### src/rtl/exec_mem_stage.sv
// Execute/memory slice: ALU control decode, 32-bit ALU, and a word-addressed
// data memory indexed by the ALU result (combinational read, synchronous write).
module exec_mem_stage #(
    parameter int unsigned DEPTH = 64,
    parameter int unsigned AW    = 6
) (
    input  logic        clk,
    input  logic        reset,
    input  logic [1:0]  alu_op,
    input  logic [2:0]  funct3,
    input  logic        op5,
    input  logic        funct7_5,
    input  logic [31:0] src_a,
    input  logic [31:0] src_b,
    input  logic        mem_write,
    input  logic [31:0] write_data,
    output logic [2:0]  alu_control,
    output logic [31:0] alu_result,
    output logic        zero,
    output logic [31:0] read_data
);

    localparam logic [2:0] ALU_ADD = 3'b000;
    localparam logic [2:0] ALU_SUB = 3'b001;
    localparam logic [2:0] ALU_AND = 3'b010;
    localparam logic [2:0] ALU_OR  = 3'b011;
    localparam logic [2:0] ALU_XOR = 3'b100;
    localparam logic [2:0] ALU_SLT = 3'b101;

    logic [31:0]   r_mem [DEPTH];
    logic [AW-1:0] w_index;
    logic          w_slt;

    // ALU control decode from main-decoder class and instruction fields
    always_comb begin
        alu_control = ALU_ADD;
        case (alu_op)
            2'b00:   alu_control = ALU_ADD;
            2'b01:   alu_control = ALU_SUB;
            2'b10: begin
                case (funct3)
                    3'b000:  alu_control = (op5 && funct7_5) ? ALU_SUB : ALU_ADD;
                    3'b010:  alu_control = ALU_SLT;
                    3'b100:  alu_control = ALU_XOR;
                    3'b110:  alu_control = ALU_OR;
                    3'b111:  alu_control = ALU_AND;
                    default: alu_control = ALU_ADD;
                endcase
            end
            default: alu_control = ALU_ADD;
        endcase
    end

    assign w_slt = ($signed(src_a) < $signed(src_b));

    always_comb begin
        alu_result = 32'd0;
        case (alu_control)
            ALU_ADD: alu_result = src_a + src_b;
            ALU_SUB: alu_result = src_a - src_b;
            ALU_AND: alu_result = src_a & src_b;
            ALU_OR:  alu_result = src_a | src_b;
            ALU_XOR: alu_result = src_a ^ src_b;
            ALU_SLT: alu_result = {31'd0, w_slt};
            default: alu_result = 32'd0;
        endcase
    end

    assign zero = (alu_result == 32'd0);

    // Byte offset and upper bits are dropped, so addresses wrap modulo DEPTH words
    assign w_index = alu_result[AW+1:2];

    always_ff @(posedge clk or posedge reset) begin
        if (reset) begin
            for (int unsigned i = 0; i < DEPTH; i++) begin
                r_mem[i] <= 32'd0;
            end
        end else if (mem_write) begin
            r_mem[w_index] <= write_data;
        end
    end

    assign read_data = r_mem[w_index];

endmodule

### config.mk
export PLATFORM = ihp-sg13g2
export DESIGN_NAME = exec_mem_stage
export DESIGN_NICKNAME = d
export VERILOG_FILES = /design/src/rtl/exec_mem_stage.sv
export SDC_FILE = /design/constraint.sdc
export NUM_CORES = 2
export LEC_CHECK = 0
export BUFFER_PORTS_ARGS = -buffer_cell sg13g2_buf_2
export CAP_MARGIN = 20
export CORE_ASPECT_RATIO = 0.5
export CORE_MARGIN = 22
export CORE_UTILIZATION = 55
export CTS_CLUSTER_SIZE = 7
export DETAILED_ROUTE_END_ITERATION = 10
export GPL_ROUTABILITY_DRIVEN = 0
export PLACE_DENSITY = 0.73
export SLEW_MARGIN = 5
export SYNTH_ARGS = -nofsm -noshare
export SYNTH_HDL_FRONTEND = slang
export SYNTH_SLANG_ARGS = --single-unit
### constraint.sdc
create_clock -name clk -period 55.7 [get_ports clk]
set_clock_uncertainty 0.05 [all_clocks]
set_input_delay 5.57 -clock clk [delete_from_list [all_inputs] [get_ports clk]]
set_output_delay 5.57 -clock clk [all_outputs]
set_load 0.1 [all_outputs]
==> qor.log <==
INFO  run_status     run_status=finished, violations left
INFO  run_status     failing_checks=fanout limit
INFO  sta            unrepaired_setup_endpoints_after_global_routing=no
INFO  sta            transition_time_of_the_tightest_slew_check_pin=1.67ns
INFO  detailed_routing avgRoutedWirePerCell=53.1um
INFO  clock_tree     numCtsBuffers=374
INFO  finish         max_flop_register=r_mem
INFO  placement      place.detailed.hpwl=329000um
INFO  synthesis      post_synth_and_or_nand_nor_area_fraction=0.0470
INFO  sta            timing_hold_violations_final=0
INFO  worst_setup_path worst-endpoint-arrival=10.60ns
INFO  die            io-pin-count=174
INFO  synthesis      yosysTopAreaCellShare=0.572
INFO  synthesis      top_cells_by_instance_count_after_synthesis=sg13g2_mux2_1 (2206), sg13g2_dfrbpq_1 (2048), sg13g2_a22oi_1 (905)
INFO  worst_setup_path timing_worst_setup_path_type=in -> out
INFO  worst_setup_path cp_max_fo=8
INFO  detailed_routing detailedRoute.firstPassIterationCount=5
INFO  clock_tree     cts_repair_resize_count=0
INFO  global_route   maximum_number_of_pins_on_one_net_before_global_route_repair=17
INFO  synthesis      syn_area=175000um2
INFO  pwr            design_power_total=5270uW
INFO  clock_tree     worst_skew_pair.late_latency=0.45ns
INFO  detailed_routing antenna_left=0
INFO  sta            final.hold.worst_slack=0.265ns
INFO  finish         num-nets-final=8653
INFO  finish         fillers=14000
INFO  worst_setup_path critPathRequiredTime=50.08ns
INFO  worst_setup_path regToRegSetupSlack=55.19ns
INFO  die            start_util=0.553
INFO  flow_run       max_capacitance_violation_count=0
INFO  placement      io_buffers=173
INFO  finish         post_route_cells_drive_above_1_share=0.0702
INFO  sta            clock.fmax=61.6MHz
INFO  sta            timing.final.crit_share=0.291
INFO  synthesis      seq_area_frac_synth=0.572
INFO  finish         area.growth.synth_to_final=11.5%
INFO  die            fp.dieH=443um
INFO  finish         layout_top_registers=r_mem: 2048 flops
INFO  worst_setup_path setup.worst_path.end_class=output pin
INFO  clock_tree     cts.clk_slew.worst_paths=0.02ns
INFO  sta            slew_violations=0
INFO  sta            minimum_clock_period=16.22ns
INFO  detailed_routing drc_errors=0
INFO  die            fp_rows=105
INFO  clock_tree     root_buffer=sg13g2_buf_16
INFO  sta            maxSlewHeadroom=0.336
INFO  pwr            power_per_cell_area=27.0nW/um2
INFO  die            die_area=373000um2
INFO  clock_tree     tritoncts=built
INFO  sta            setup_tns=0ns
INFO  synthesis      yosys-mux-area-fraction=0.240
INFO  synthesis      ys_seq_elements=2048
INFO  clock_tree     clock_path_buffers=4
INFO  die            fp.dieW=842um
INFO  clock_tree     ctsHtreeMaxLevel=6
INFO  synthesis      synth_area_per_cell=22.9um2
INFO  synthesis      post_synthesis_compound_gate_area_fraction=0.0818
INFO  synthesis      synthFlopType=sg13g2_dfrbpq_1
INFO  synthesis      yosys_warnings=1
INFO  synthesis      synth_top_cell_by_area=sg13g2_dfrbpq_1
INFO  die            placeableCoreArea=317000um2
INFO  global_route   grt_pass1_wl=636000um
INFO  global_route   via_count_of_the_first_global_routing_pass=70600
INFO  global_route   overflow=0
INFO  placement      placement.setup.worst_slack=39.79ns
INFO  detailed_routing vias=70400
INFO  synthesis      synth-xor-area-share=0.00381
INFO  finish         multi_input_combinational_cell_area=65300um2
INFO  synthesis      yosys.cell_types.count=40
INFO  pwr            lkg_pwr=9.22uW
INFO  clock_tree     cts_setup_buffers=0
INFO  sta            setup_viol=0
INFO  detailed_routing wirelength_metal2=201000um
INFO  finish         sequential_cell_area=100000um2
INFO  synthesis      synthCells=7648
INFO  detailed_routing drt-total-wl=456000um
INFO  detailed_routing detail_route.vias_per_cell=8.20
INFO  global_route   antenna_found_initial=5
INFO  detailed_routing metal3WireLength=222000um
INFO  die            tapcell.inserted=0
INFO  detailed_routing dr.first_iter.drc_count=6133
INFO  global_route   track_usage=0.150
INFO  clock_tree     cts_num_sinks=2048
INFO  synthesis      synth.most_common_cell=sg13g2_mux2_1
INFO  sta            fin_ws=39.48ns
INFO  finish         largest_register_ffs=2048
INFO  pwr            vdd_ir_drop_max=0.806mV
INFO  synthesis      netlist_top_cells_area=sg13g2_dfrbpq_1 (57%), sg13g2_mux2_1 (23%), sg13g2_a22oi_1 (5.6%)
INFO  sta            pins_over_their_fanout_limit=3
INFO  synthesis      synth_comb_area_leader=multiplexers
INFO  min_path       worstHoldPathType=reg -> reg
INFO  synthesis      syn_nets=7754
INFO  worst_setup_path startpoint_type=input port
INFO  clock_tree     cts.hold.buffers_added=0
INFO  detailed_routing wl_metal4=29800um
-- metrics by stage --
stage                     utilization  instance area, um2  cells
after floorplan                     -              175000   7648
after global placement          0.559              177000   8171
after detailed placement        0.559              177000   8171
after CTS                       0.617              195000   8573
after global routing            0.617              195000   8578
final                           0.617              195000   8579
-- report_power, final --
part | switching, uW | internal, uW | total, uW
Combinational | 393 | 380 | 774
Clock | 490 | 1050 | 1540
Sequential | 201 | 2750 | 2950
-- layout make-up --
type / count / share of cell area
inverter: 68 / 0.00200
sequential: 2048 / 0.513
antenna: 6 / 0.000167
multi-input combinational: 4551 / 0.334
timing repair buffer: 1504 / 0.0574
clock buffer: 402 / 0.0932
-- final timing paths --
path,startpoint,end,depth (start not counted)
setup / recovery,src_b[2],read_data[1],20
hold / removal,r_mem[547]$_DFFE_PP0P_,r_mem[547]$_DFFE_PP0P_,1
setup reg to reg,r_mem[750]$_DFFE_PP0P_,r_mem[750]$_DFFE_PP0P_,1
hold reg to reg,r_mem[547]$_DFFE_PP0P_,r_mem[547]$_DFFE_PP0P_,1
max in group asynchronous,reset,r_mem[1332]$_DFFE_PP0P_,12
min in group asynchronous,reset,r_mem[1230]$_DFFE_PP0P_,2
-- cell usage in the layout (no fill, tap or decap), types with 10 or more instances in the layout --
master / n
sg13g2_a21o_1: 19
sg13g2_a21oi_1: 127
sg13g2_a221oi_1: 106
sg13g2_a22oi_1: 905
sg13g2_and2_1: 44
sg13g2_and3_1: 10
sg13g2_buf_1: 1331
sg13g2_buf_16: 401
sg13g2_buf_2: 173
sg13g2_dfrbpq_1: 2048
sg13g2_inv_1: 63
sg13g2_mux2_1: 2206
sg13g2_mux4_1: 52
sg13g2_nand2_1: 224
sg13g2_nand2b_1: 38
sg13g2_nand3_1: 88
sg13g2_nand4_1: 188
sg13g2_nor2_1: 171
sg13g2_nor2b_1: 41
sg13g2_nor3_1: 41
sg13g2_nor4_1: 12
sg13g2_o21ai_1: 164
sg13g2_or2_1: 20
sg13g2_or4_1: 10
sg13g2_xnor2_1: 25
sg13g2_xor2_1: 21
-- critical path, cell delays in order --
cell and delay [ns]:
sg13g2_buf_2 0.06, sg13g2_buf_1 0.14, sg13g2_nand2_1 0.14, sg13g2_a221oi_1 0.31, sg13g2_nor2b_1 0.08, sg13g2_a21oi_1 0.19
sg13g2_o21ai_1 0.11, sg13g2_a21oi_1 0.09, sg13g2_o21ai_1 0.08, sg13g2_o21ai_1 0.11, sg13g2_a21o_1 0.22, sg13g2_buf_1 0.34
sg13g2_inv_1 0.24, sg13g2_nor3_1 1.25, sg13g2_buf_1 0.38, sg13g2_buf_1 0.22, sg13g2_buf_1 0.35, sg13g2_a22oi_1 0.24
sg13g2_nand4_1 0.18, sg13g2_buf_2 0.26
-- cell families after synthesis --
kind of cell / count (synthesis)
mux: 2259
flops: 2048
compound gates: 1328
buf+inv: 1049
simple gates: 918
xor+xnor: 46
-- routing by layer --
layer,up-vias,global-route usage,part of all wire
Metal1,31600,-,-
Metal2,35200,0.328,0.44
Metal3,3406,0.265,0.49
Metal4,168,0.0119,0.065
Metal5,-,0.00180,0.0056
Power figures use the tool's default switching activity.
